==> config.mk <==
export PLATFORM = ihp-sg13g2
export DESIGN_NAME = booth_mul_arbiter_flat
export DESIGN_NICKNAME = d
export VERILOG_FILES = /design/src/rtl/booth_mul_arbiter_if.sv /design/src/rtl/booth_mul_arbiter.sv /design/src/flat_wrapper.sv
export SDC_FILE = /design/constraint.sdc
export NUM_CORES = 1
export LEC_CHECK = 0
export BUFFER_PORTS_ARGS = -buffer_cell sg13g2_buf_2
export CELL_PAD_IN_SITES_DETAIL_PLACEMENT = 0
export CELL_PAD_IN_SITES_GLOBAL_PLACEMENT = 1
export CORE_MARGIN = 17
export CORE_UTILIZATION = 40
export DETAILED_ROUTE_END_ITERATION = 6
export HOLD_SLACK_MARGIN = 0.02
export PLACE_DENSITY = 0.95
export SKIP_CTS_REPAIR_TIMING = 1
export SLEW_MARGIN = 5
export SYNTH_ARGS = -nofsm -noshare
export SYNTH_HDL_FRONTEND = slang
export SYNTH_SLANG_ARGS = --single-unit
==> constraint.sdc <==
create_clock -name clk -period 3.14 [get_ports clk]
set_clock_uncertainty 0.05 [all_clocks]
set_input_delay 0.628 -clock clk [delete_from_list [all_inputs] [get_ports clk]]
set_output_delay 0.628 -clock clk [all_outputs]
set_load 0.01 [all_outputs]
==> src/rtl/booth_mul_arbiter_if.sv <==
// Requester/response bundle between client blocks and booth_mul_arbiter.
// The slave modport is the arbiter side; master is the client side.
interface booth_mul_arbiter_if #(
  parameter int unsigned N   = 4,
  parameter int unsigned W   = 10,
  parameter int unsigned IDW = (N > 1) ? $clog2(N) : 1
);
  logic [N-1:0]   req_valid;
  logic [N-1:0]   req_ready;
  logic [N*W-1:0] req_a;
  logic [N*W-1:0] req_b;
  logic           rsp_valid;
  logic           rsp_ready;
  logic [IDW-1:0] rsp_id;
  logic [2*W-1:0] rsp_p;

  modport slave (
    input  req_valid, req_a, req_b, rsp_ready,
    output req_ready, rsp_valid, rsp_id, rsp_p
  );

  modport master (
    output req_valid, req_a, req_b, rsp_ready,
    input  req_ready, rsp_valid, rsp_id, rsp_p
  );
endinterface

==> src/rtl/booth_mul_arbiter.sv <==
// Round-robin sequencer sharing one Booth multiplier among N requesters.
// One operation in flight; product returned tagged with the requester ID.
module booth_mul_arbiter #(
  parameter int unsigned N       = 4,
  parameter int unsigned W       = 10,
  parameter int unsigned MUL_LAT = 0,
  parameter int unsigned IDW     = (N > 1) ? $clog2(N) : 1
) (
  input  logic                 clk,
  input  logic                 rst_n,
  booth_mul_arbiter_if.slave   bus,
  output logic [W-1:0]         o_mul_a,
  output logic [W-1:0]         o_mul_b,
  input  logic [2*W-1:0]       i_mul_p,
  output logic                 o_busy,
  output logic [15:0]          o_op_count
);

  localparam int unsigned CW = (MUL_LAT > 0) ? $clog2(MUL_LAT + 1) : 1;

  typedef enum logic [1:0] {IDLE, CALC, RESP} state_t;

  state_t         r_state, w_state_nxt;
  logic [IDW-1:0] r_ptr, w_ptr_nxt;
  logic [CW-1:0]  r_cnt, w_cnt_nxt;
  logic [W-1:0]   r_mul_a, w_mul_a_nxt;
  logic [W-1:0]   r_mul_b, w_mul_b_nxt;
  logic [IDW-1:0] r_rsp_id, w_rsp_id_nxt;
  logic [2*W-1:0] r_rsp_p, w_rsp_p_nxt;
  logic [15:0]    r_op_count, w_op_count_nxt;
  logic           r_rsp_valid, r_busy;
  logic [N-1:0]   w_req_ready_c;
  logic           w_found;
  logic [IDW-1:0] w_gnt;
  logic [IDW-1:0] w_idx;
  logic [W-1:0]   w_req_a [N];
  logic [W-1:0]   w_req_b [N];

  for (genvar gi = 0; gi < N; gi++) begin : g_unpack
    assign w_req_a[gi] = bus.req_a[gi*W +: W];
    assign w_req_b[gi] = bus.req_b[gi*W +: W];
  end

  // First valid requester scanning from r_ptr with wrap-around.
  always_comb begin
    w_found = 1'b0;
    w_gnt   = '0;
    w_idx   = '0;
    for (int unsigned k = 0; k < N; k++) begin
      w_idx = IDW'((32'(r_ptr) + k) % N);
      if (!w_found && bus.req_valid[w_idx]) begin
        w_found = 1'b1;
        w_gnt   = w_idx;
      end
    end
  end

  always_comb begin
    w_state_nxt    = r_state;
    w_ptr_nxt      = r_ptr;
    w_cnt_nxt      = r_cnt;
    w_mul_a_nxt    = r_mul_a;
    w_mul_b_nxt    = r_mul_b;
    w_rsp_id_nxt   = r_rsp_id;
    w_rsp_p_nxt    = r_rsp_p;
    w_op_count_nxt = r_op_count;
    w_req_ready_c  = '0;
    case (r_state)
      IDLE: begin
        if (w_found) begin
          w_req_ready_c[w_gnt] = 1'b1;
          w_mul_a_nxt  = w_req_a[w_gnt];
          w_mul_b_nxt  = w_req_b[w_gnt];
          w_rsp_id_nxt = w_gnt;
          w_ptr_nxt    = IDW'((32'(w_gnt) + 32'd1) % N);
          w_cnt_nxt    = CW'(MUL_LAT);
          w_state_nxt  = CALC;
        end
      end
      CALC: begin
        if (r_cnt == '0) begin
          w_rsp_p_nxt = i_mul_p;
          w_state_nxt = RESP;
        end else begin
          w_cnt_nxt = r_cnt - CW'(1);
        end
      end
      RESP: begin
        if (bus.rsp_ready) begin
          w_op_count_nxt = r_op_count + 16'd1;
          w_state_nxt    = IDLE;
        end
      end
      default: w_state_nxt = IDLE;
    endcase
  end

  // rsp_valid and busy are registered copies of the next-state decode.
  always_ff @(posedge clk or negedge rst_n) begin
    if (!rst_n) begin
      r_state     <= IDLE;
      r_ptr       <= '0;
      r_cnt       <= '0;
      r_mul_a     <= '0;
      r_mul_b     <= '0;
      r_rsp_id    <= '0;
      r_rsp_p     <= '0;
      r_op_count  <= '0;
      r_rsp_valid <= 1'b0;
      r_busy      <= 1'b0;
    end else begin
      r_state     <= w_state_nxt;
      r_ptr       <= w_ptr_nxt;
      r_cnt       <= w_cnt_nxt;
      r_mul_a     <= w_mul_a_nxt;
      r_mul_b     <= w_mul_b_nxt;
      r_rsp_id    <= w_rsp_id_nxt;
      r_rsp_p     <= w_rsp_p_nxt;
      r_op_count  <= w_op_count_nxt;
      r_rsp_valid <= (w_state_nxt == RESP);
      r_busy      <= (w_state_nxt != IDLE);
    end
  end

  assign bus.req_ready = w_req_ready_c;
  assign bus.rsp_valid = r_rsp_valid;
  assign bus.rsp_id    = r_rsp_id;
  assign bus.rsp_p     = r_rsp_p;
  assign o_mul_a       = r_mul_a;
  assign o_mul_b       = r_mul_b;
  assign o_busy        = r_busy;
  assign o_op_count    = r_op_count;

endmodule
==> src/flat_wrapper.sv <==
// flat-port wrapper written by rule: the top's interface ports become plain ports
module booth_mul_arbiter_flat 
#(
  parameter int unsigned N       = 4,
  parameter int unsigned W       = 10,
  parameter int unsigned MUL_LAT = 0,
  parameter int unsigned IDW     = (N > 1) ? $clog2(N) : 1
)
  (clk, rst_n, o_mul_a, o_mul_b, i_mul_p, o_busy, o_op_count, bus_req_valid, bus_req_a, bus_req_b, bus_rsp_ready, bus_req_ready, bus_rsp_valid, bus_rsp_id, bus_rsp_p);
  booth_mul_arbiter_if #(.N(N), .W(W), .IDW(IDW)) bus_i ();
  input  logic clk;
  input  logic rst_n;
  output logic [W-1:0] o_mul_a;
  output logic [W-1:0] o_mul_b;
  input  logic [2*W-1:0] i_mul_p;
  output logic o_busy;
  output logic [15:0] o_op_count;
  input wire logic [$bits(bus_i.req_valid)-1:0] bus_req_valid;
  input wire logic [$bits(bus_i.req_a)-1:0] bus_req_a;
  input wire logic [$bits(bus_i.req_b)-1:0] bus_req_b;
  input wire logic [$bits(bus_i.rsp_ready)-1:0] bus_rsp_ready;
  output wire logic [$bits(bus_i.req_ready)-1:0] bus_req_ready;
  output wire logic [$bits(bus_i.rsp_valid)-1:0] bus_rsp_valid;
  output wire logic [$bits(bus_i.rsp_id)-1:0] bus_rsp_id;
  output wire logic [$bits(bus_i.rsp_p)-1:0] bus_rsp_p;
  assign bus_i.req_valid = bus_req_valid;
  assign bus_i.req_a = bus_req_a;
  assign bus_i.req_b = bus_req_b;
  assign bus_i.rsp_ready = bus_rsp_ready;
  assign bus_req_ready = bus_i.req_ready;
  assign bus_rsp_valid = bus_i.rsp_valid;
  assign bus_rsp_id = bus_i.rsp_id;
  assign bus_rsp_p = bus_i.rsp_p;
  booth_mul_arbiter #(.N(N), .W(W), .MUL_LAT(MUL_LAT), .IDW(IDW)) u_core (.clk(clk), .rst_n(rst_n), .bus(bus_i), .o_mul_a(o_mul_a), .o_mul_b(o_mul_b), .i_mul_p(i_mul_p), .o_busy(o_busy), .o_op_count(o_op_count));
endmodule
==> reports/qor.yml, run 1 <==
sta:
  post-route-min-period_ns: 2.28
  max_freq_ghz: 0.439
  slew_headroom: 0.846
  final_hold_viol_count: 0
  fin_worst_hold_slack_ns: 0.248
  tightestPinTransition_ns: 0.386
  unrepaired_setup_endpoints_after_global_routing: "no"
  setup-violations-final: 0
  fin_tns_setup_ns: 0
  final_max_slew_viol_count: 0
  finalCritPeriodShare: 0.725
  drv_fanout: 1
worst_setup_path:
  critical_path_arrival_ns: 1.60
  number_of_cells_traversed_by_the_worst_register_to_register_path: 10
  critical_path.max_fanout: 5
  cell_chain_of_the_critical_path: "buf_2, nor2b_1, nor4_2, nor2_2, nor2_1, and2_1, buf_2"
  critical_path_endpoint_category: "output pin"
  startpoint_type: "primary input"
  criticalPathCategory: "in -> out"
  critical-path-max-stage-delay_ns: 0.29
  critPathRequiredTime_ns: 2.46
  cp_common_cell: "sg13g2_buf_2"
  timing.critical_path.slowest_stage_cell: "sg13g2_nor4_2"
finish:
  finish.net_count: 660
  fillers: 844
  synthToLayoutAreaGrowth_pct: 32.3
  post_route_cells_drive_above_1_share: 0.348
  antenna_cells: 0
run_status:
  status: "finished, violations left"
  failed_checks: "fanout limit"
synth:
  top_cell_type_s_share_of_synthesized_area: 0.505
  synthTopCellsByArea: "sg13g2_dfrbpq_1 (50%), sg13g2_nand3_1 (9.3%), sg13g2_a21o_1 (8.5%)"
  ys_ff_latch: 63
  ys_seq_area_frac: 0.505
  synthCells: 349
  synth_area_um2: 6120
  synth_cell_type_count: 32
  synth.net_count: 456
  cell_taking_the_most_area_after_synthesis: "sg13g2_dfrbpq_1"
  mapped_avg_cell_area_um2: 17.5
  synth.yosys.warnings: 1
cts:
  cts_sinks: 63
  cts_inserted_buffers: 17
  clk_latency_ns: 0.33
  cts_tree: "built"
  clk_pin_slew_worst_paths_ns: 0.03
  cts.root.buffer_cell: "sg13g2_buf_4"
  cts-htree-levels: 4
  clock_path_buffers: 2
grt:
  grt_start_max_net_pins: 17
  grtUsageTotal: 0.0881
  number_of_antenna_violations_at_the_first_check_in_global_routing: 0
  grt_overflow: 0
  vias_in_the_first_global_route: 3465
  grt_first_pass_wirelength_mm: 24.4
placed_design:
  globalplace.congestion: 0.571
  place.detailed.hpwl_mm: 13.3
  io_buffers: 170
die:
  starting_density_of_the_core: 0.410
  pin_count: 171
  die_w_um: 158
  dieHeight_um: 158
  fp.dieArea_um2: 24900
  row_cnt: 32
  core_area_um2: 14900
  floorplan.tapcells: 0
drt:
  wl_per_cell_um: 29.3
  ant_nets: 0
  drt-initial-drc-count: 131
  drt-vias-per-instance: 5.96
  wl_mm: 16.2
  drt_drc_violations_left: 0
  detailroute.via_count: 3289
  drt_pre_antenna_iters: 4
min_path:
  min_path_cells: 1
  holdCritPathClass: "reg -> reg"
power:
  static-leakage-power_nw: 480
  power_switching_mw: 0.961
  sequentialPowerShare: 0.484
  power.switching_fraction: 0.280
  ir_worst_vdd_mv: 6.21
  power_frac_clock: 0.179
  pwr-share-comb: 0.337
  p_int_mw: 2.47
  total_power_per_unit_cell_area_nw_per_um2: 424
job:
  max_cap_viol_count: 0
==> power by group through the flow <==
stage,combinational [mW],sequential [mW],clock [mW]
6_report,1.16,1.66,0.615
3_3_place_gp,1.14,1.66,0
4_1_cts,1.17,1.66,0.628
3_5_place_dp,1.16,1.67,0
2_1_floorplan,0.663,1.70,0
5_1_grt,1.28,1.69,0.665
==> sequential cells by signal, indices dropped and copies added (netlist names) <==
name,cells
u_core.bus.rsp_id,2
u_core.bus.rsp_p,20
u_core.bus.rsp_valid,1
u_core.o_busy,1
u_core.o_mul_a,10
u_core.o_mul_b,10
u_core.o_op_count,16
u_core.r_ptr,2
u_core.r_state,1
==> layout by cell type (no fill, tap or decap), drive strengths merged <==
master,instances
and4,3
dfrbpq,63
or4,1
inv,7
o21ai,43
buf,230
nor2b,4
nor4,3
nor2,4
nand4,3
or2,5
nand2,29
nand3b,1
mux2,20
xor2,4
and3,1
and2,3
a21oi,2
a221oi,1
nand2b,4
xnor2,13
or3,1
a21o,41
nand3,63
nor3,3
==> per-layer routing <==
metal   track usage  vias to the layer above  wire length, um
Metal1            -                     1696                -
Metal2        0.225                     1514             8620
Metal3        0.137                       73             7210
Metal4            0                        6              334
Metal5            0                        -               14
==> area by class of cell <==
type | instances | area [um^2] | share of cell area
Inverter | 6 | 32.7 | 0.00403
Sequential cell | 63 | 3090 | 0.381
Clock inverter | 1 | 5.44 | 0.000672
Timing Repair Buffer | 213 | 1850 | 0.229
Multi-Input combinational cell | 252 | 2720 | 0.336
Clock buffer | 17 | 392 | 0.0484
==> critical path, delay by kind of cell <==
family,cells,cell delay [ns]
AND/OR/NAND/NOR,5,0.81
buffers and inverters,2,0.17
==> synth_stat cells <==
cell type        number
sg13g2_nand3b_1       1
sg13g2_a21o_1        41
sg13g2_xnor2_1       13
sg13g2_dfrbpq_1      63
sg13g2_nor4_1         2
sg13g2_nor2b_1        4
sg13g2_or3_1          1
sg13g2_or4_1          1
sg13g2_buf_8          4
sg13g2_nand2b_1       4
sg13g2_nand4_1        3
sg13g2_and4_2         1
sg13g2_buf_2          3
sg13g2_nor3_2         1
sg13g2_or2_1          4
sg13g2_o21ai_1       43
sg13g2_nor2_2         1
sg13g2_nand2_1       29
sg13g2_and3_1         1
sg13g2_or2_2          1
sg13g2_nor2_1         3
sg13g2_nand3_1       63
sg13g2_and4_1         2
sg13g2_a221oi_1       1
sg13g2_nor4_2         1
sg13g2_and2_1         3
sg13g2_xor2_1         4
sg13g2_buf_1         21
sg13g2_mux2_1        20
sg13g2_a21oi_1        2
sg13g2_nor3_1         2
sg13g2_inv_1          6
==> through the flow <==
step	cell area [um^2]	power, mW	worst slack, ns	utilization	instances
2_1_floorplan	6120	2.37	1.03	-	349
4_1_cts	8090	3.46	0.848	0.542	552
3_5_place_dp	7700	2.83	0.777	0.516	534
5_1_grt	8090	3.63	0.769	0.542	552
3_3_place_gp	7700	2.79	0.850	0.516	534
6_report	8090	3.43	0.863	0.542	552
==> logic make-up (layout without fill, tap and decap cells) <==
kind of cell              after synthesis  after routing  share of synthesized area
and+or+nand+nor                       128            128                      0.191
AOI/OAI and AO/OA                      87             87                      0.154
DFF                                    63             63                      0.505
buffers and inverters                  34            237                     0.0501
muxes                                  20             20                     0.0593
xor gates and xnor gates               17             17                     0.0403
==> path summary, 6_finish.rpt <==
kind	start	endpoint	slack [ns]
worst max-delay path	bus_req_valid[2]	bus_req_ready[1]	0.86
min in group asynchronous	rst_n	u_core.bus.rsp_p[11]	0.44
worst max register to register	u_core.r_ptr[0]	u_core.o_mul_a[9]	1.26
worst min register to register	u_core.o_op_count[9]	u_core.o_op_count[9]	0.25
max in group asynchronous	rst_n	u_core.o_mul_a[4]	1.84
worst min-delay path	u_core.o_op_count[9]	u_core.o_op_count[9]	0.25
Power figures use the tool's default switching activity.
==> run 2, diff against run 1 <==
--- a/config.mk
+++ b/config.mk
@@ -5,14 +5,15 @@
 export SDC_FILE = /design/constraint.sdc
 export NUM_CORES = 1
 export LEC_CHECK = 0
+export ABC_AREA = 1
 export BUFFER_PORTS_ARGS = -buffer_cell sg13g2_buf_2
 export CELL_PAD_IN_SITES_DETAIL_PLACEMENT = 0
 export CELL_PAD_IN_SITES_GLOBAL_PLACEMENT = 1
 export CORE_MARGIN = 17
-export CORE_UTILIZATION = 40
+export CORE_UTILIZATION = 36
 export DETAILED_ROUTE_END_ITERATION = 6
 export HOLD_SLACK_MARGIN = 0.02
-export PLACE_DENSITY = 0.95
+export PLACE_DENSITY = 0.93
 export SKIP_CTS_REPAIR_TIMING = 1
 export SLEW_MARGIN = 5
 export SYNTH_ARGS = -nofsm -noshare
==> constraint.sdc (replaced) <==
create_clock -name clk -period 2.2 [get_ports clk]
set_clock_uncertainty 0.05 [all_clocks]
set_input_delay 0.44 -clock clk [delete_from_list [all_inputs] [get_ports clk]]
set_output_delay 0.44 -clock clk [all_outputs]
set_load 0.01 [all_outputs]
==> reports/qor.yml, run 2 <==
drt:
  drt_drc_violations_left: 0
  drt-initial-drc-count: 147
  drt-vias-per-instance: 5.34
  drt_pre_antenna_iters: 4
  wl_mm: 15.1
  detailroute.via_count: 3188
  wl_per_cell_um: 25.3
  ant_nets: 0
synth:
  yosys.cell_count.top_type: "sg13g2_nor2_1"
  synth_area_um2: 5930
  yosys_most_used_dff: "sg13g2_dfrbpq_1"
  synthTopCellsByArea: "sg13g2_dfrbpq_1 (52%), sg13g2_nand3_1 (9.0%), sg13g2_nor2_1 (8.2%)"
  commonest_cells_post_synth: "sg13g2_nor2_1 (67), sg13g2_dfrbpq_1 (63), sg13g2_nand3_1 (59)"
  cell_taking_the_most_area_after_synthesis: "sg13g2_dfrbpq_1"
  synth.yosys.warnings: 1
  ys_ff_latch: 63
  ys_seq_area_frac: 0.521
  synth.net_count: 492
  synth_cell_type_count: 20
  top_cell_type_s_share_of_synthesized_area: 0.521
  mapped_avg_cell_area_um2: 15.4
  synthCells: 385
worst_setup_path:
  timing.critical_path.slowest_stage_cell: "sg13g2_dfrbpq_2"
  cell_chain_of_the_critical_path: "buf_4, nor2_1, a21oi_1, inv_1, nor2_1, nor2b_1, nand2_1, nor2_1, nor2_2, buf_2, nand2_1, nor2_1, buf_2"
  startpoint_type: "flop"
  cp_common_cell: "sg13g2_nor2_1"
  critical_path.max_fanout: 8
  criticalPathCategory: "reg -> out"
  critical_path_endpoint_category: "output pin"
  critical-path-max-stage-delay_ns: 0.21
  critPathRequiredTime_ns: 1.71
  critical_path_arrival_ns: 1.58
run_status:
  failed_checks: "fanout limit"
  status: "finished, violations left"
grt:
  number_of_antenna_violations_at_the_first_check_in_global_routing: 0
  vias_in_the_first_global_route: 3424
  grt_start_max_net_pins: 17
  grtUsageTotal: 0.0778
  grt_first_pass_wirelength_mm: 23.0
  grt_overflow: 0
placed_design:
  place.detailed.hpwl_mm: 12.5
  io_buffers: 170
  placed_cells: 576
  cell_area_after_placement_um2: 7610
  globalplace.congestion: 0.612
finish:
  final_common_cell: "sg13g2_buf_2"
  antenna_cells: 0
  layout.cells.non_filler: 597
  finish.net_count: 705
  design_area_um2: 8070
  largest_reg_flops: 20
  synthToLayoutAreaGrowth_pct: 36.1
  fin_util: 0.506
  post_route_cells_drive_above_1_share: 0.343
  most_used_cells_in_the_layout_excluding_fill_and_tap_cells: "sg13g2_buf_2 (174), sg13g2_nor2_1 (64), sg13g2_dfrbpq_1 (62)"
die:
  starting_density_of_the_core: 0.372
  floorplan.tapcells: 0
  die_w_um: 162
  core_area_um2: 15900
  row_cnt: 33
  fp.dieArea_um2: 26300
  dieHeight_um: 162
  pin_count: 171
cts:
  clk_pin_slew_worst_paths_ns: 0.03
  cts.root.buffer_cell: "sg13g2_buf_4"
  cts_tree: "built"
  cts_sinks: 63
  clk_latency_ns: 0.32
  cts-htree-levels: 4
  clock_path_buffers: 2
  cts_inserted_buffers: 17
sta:
  finalCritPeriodShare: 0.941
  drv_fanout: 1
  final_hold_viol_count: 0
  fin_worst_hold_slack_ns: 0.230
  max_freq_ghz: 0.483
  slew_headroom: 0.886
  final_max_slew_viol_count: 0
  unrepaired_setup_endpoints_after_global_routing: "yes"
  fin_tns_setup_ns: 0
  post-route-min-period_ns: 2.07
  tightestPinTransition_ns: 0.285
  setup-violations-final: 0
power:
  total_power_per_unit_cell_area_nw_per_um2: 740
  static-leakage-power_nw: 543
  ir_worst_vdd_mv: 8.10
min_path:
  holdCritPathClass: "reg -> reg"
job:
  max_cap_viol_count: 0
-- run 2: final cells by class --
cell class	instances	area (um^2)
Fill cell	928	7860
Sequential cell	63	3090
Clock inverter	1	5.44
Timing Repair Buffer	213	1870
Multi-Input combinational cell	269	2520
Inverter	34	192
Clock buffer	17	392
-- run 2: per-layer routing --
layer	vias to the layer above	wire [um]	GRT usage
Metal1	1717	-	-
Metal2	1427	7930	0.184
Metal3	44	7050	0.133
Metal4	0	153	0
Metal5	-	0	0
-- run 2: final timing paths --
| path | startpoint | to | slack (ns) | depth (start not counted) |
|---|---|---|---|---|
| worst min register to register | u_core.o_op_count[15] | u_core.o_op_count[15] | 0.23 | 1 |
| worst min-delay path | u_core.o_op_count[15] | u_core.o_op_count[15] | 0.23 | 1 |
| worst max-delay path | u_core.r_ptr[0] | bus_req_ready[0] | 0.13 | 13 |
| max in group asynchronous | rst_n | u_core.o_op_count[14] | 1.20 | 4 |
| min in group asynchronous | rst_n | u_core.bus.rsp_p[4] | 0.29 | 1 |
| worst max register to register | u_core.r_ptr[0] | u_core.o_mul_a[3] | 0.37 | 15 |
-- run 2: stage by stage --
stage                     worst slack, ns  total power [mW]
final                               0.129              5.97
after global routing              -0.0328              6.41
after CTS                          -0.112              5.95
after detailed placement           0.0938              5.07
after global placement              0.177              5.00
after floorplan                     0.350              4.06
-- run 2: cells by family after synthesis --
family,after synthesis,share of synthesized area
buffers and inverters,53,0.0579
AOI/OAI and AO/OA,34,0.0526
xor gates and xnor gates,11,0.0269
DFF,63,0.521
muxes,20,0.0612
and+or+nand+nor,204,0.281
-- run 2: where the power goes --
group	internal (mW)	switching, mW	total (mW)
combinational	1.13	1.56	2.69
clock	0.547	0.320	0.868
sequential	2.25	0.169	2.42
-- run 2: critical path, delay by kind of cell (launching register included) --
| kind | cells | cell delay, ns |
|---|---|---|
| compound gates | 1 | 0.12 |
| buf+inv | 4 | 0.38 |
| flops | 1 | 0.21 |
| simple gates | 8 | 0.54 |
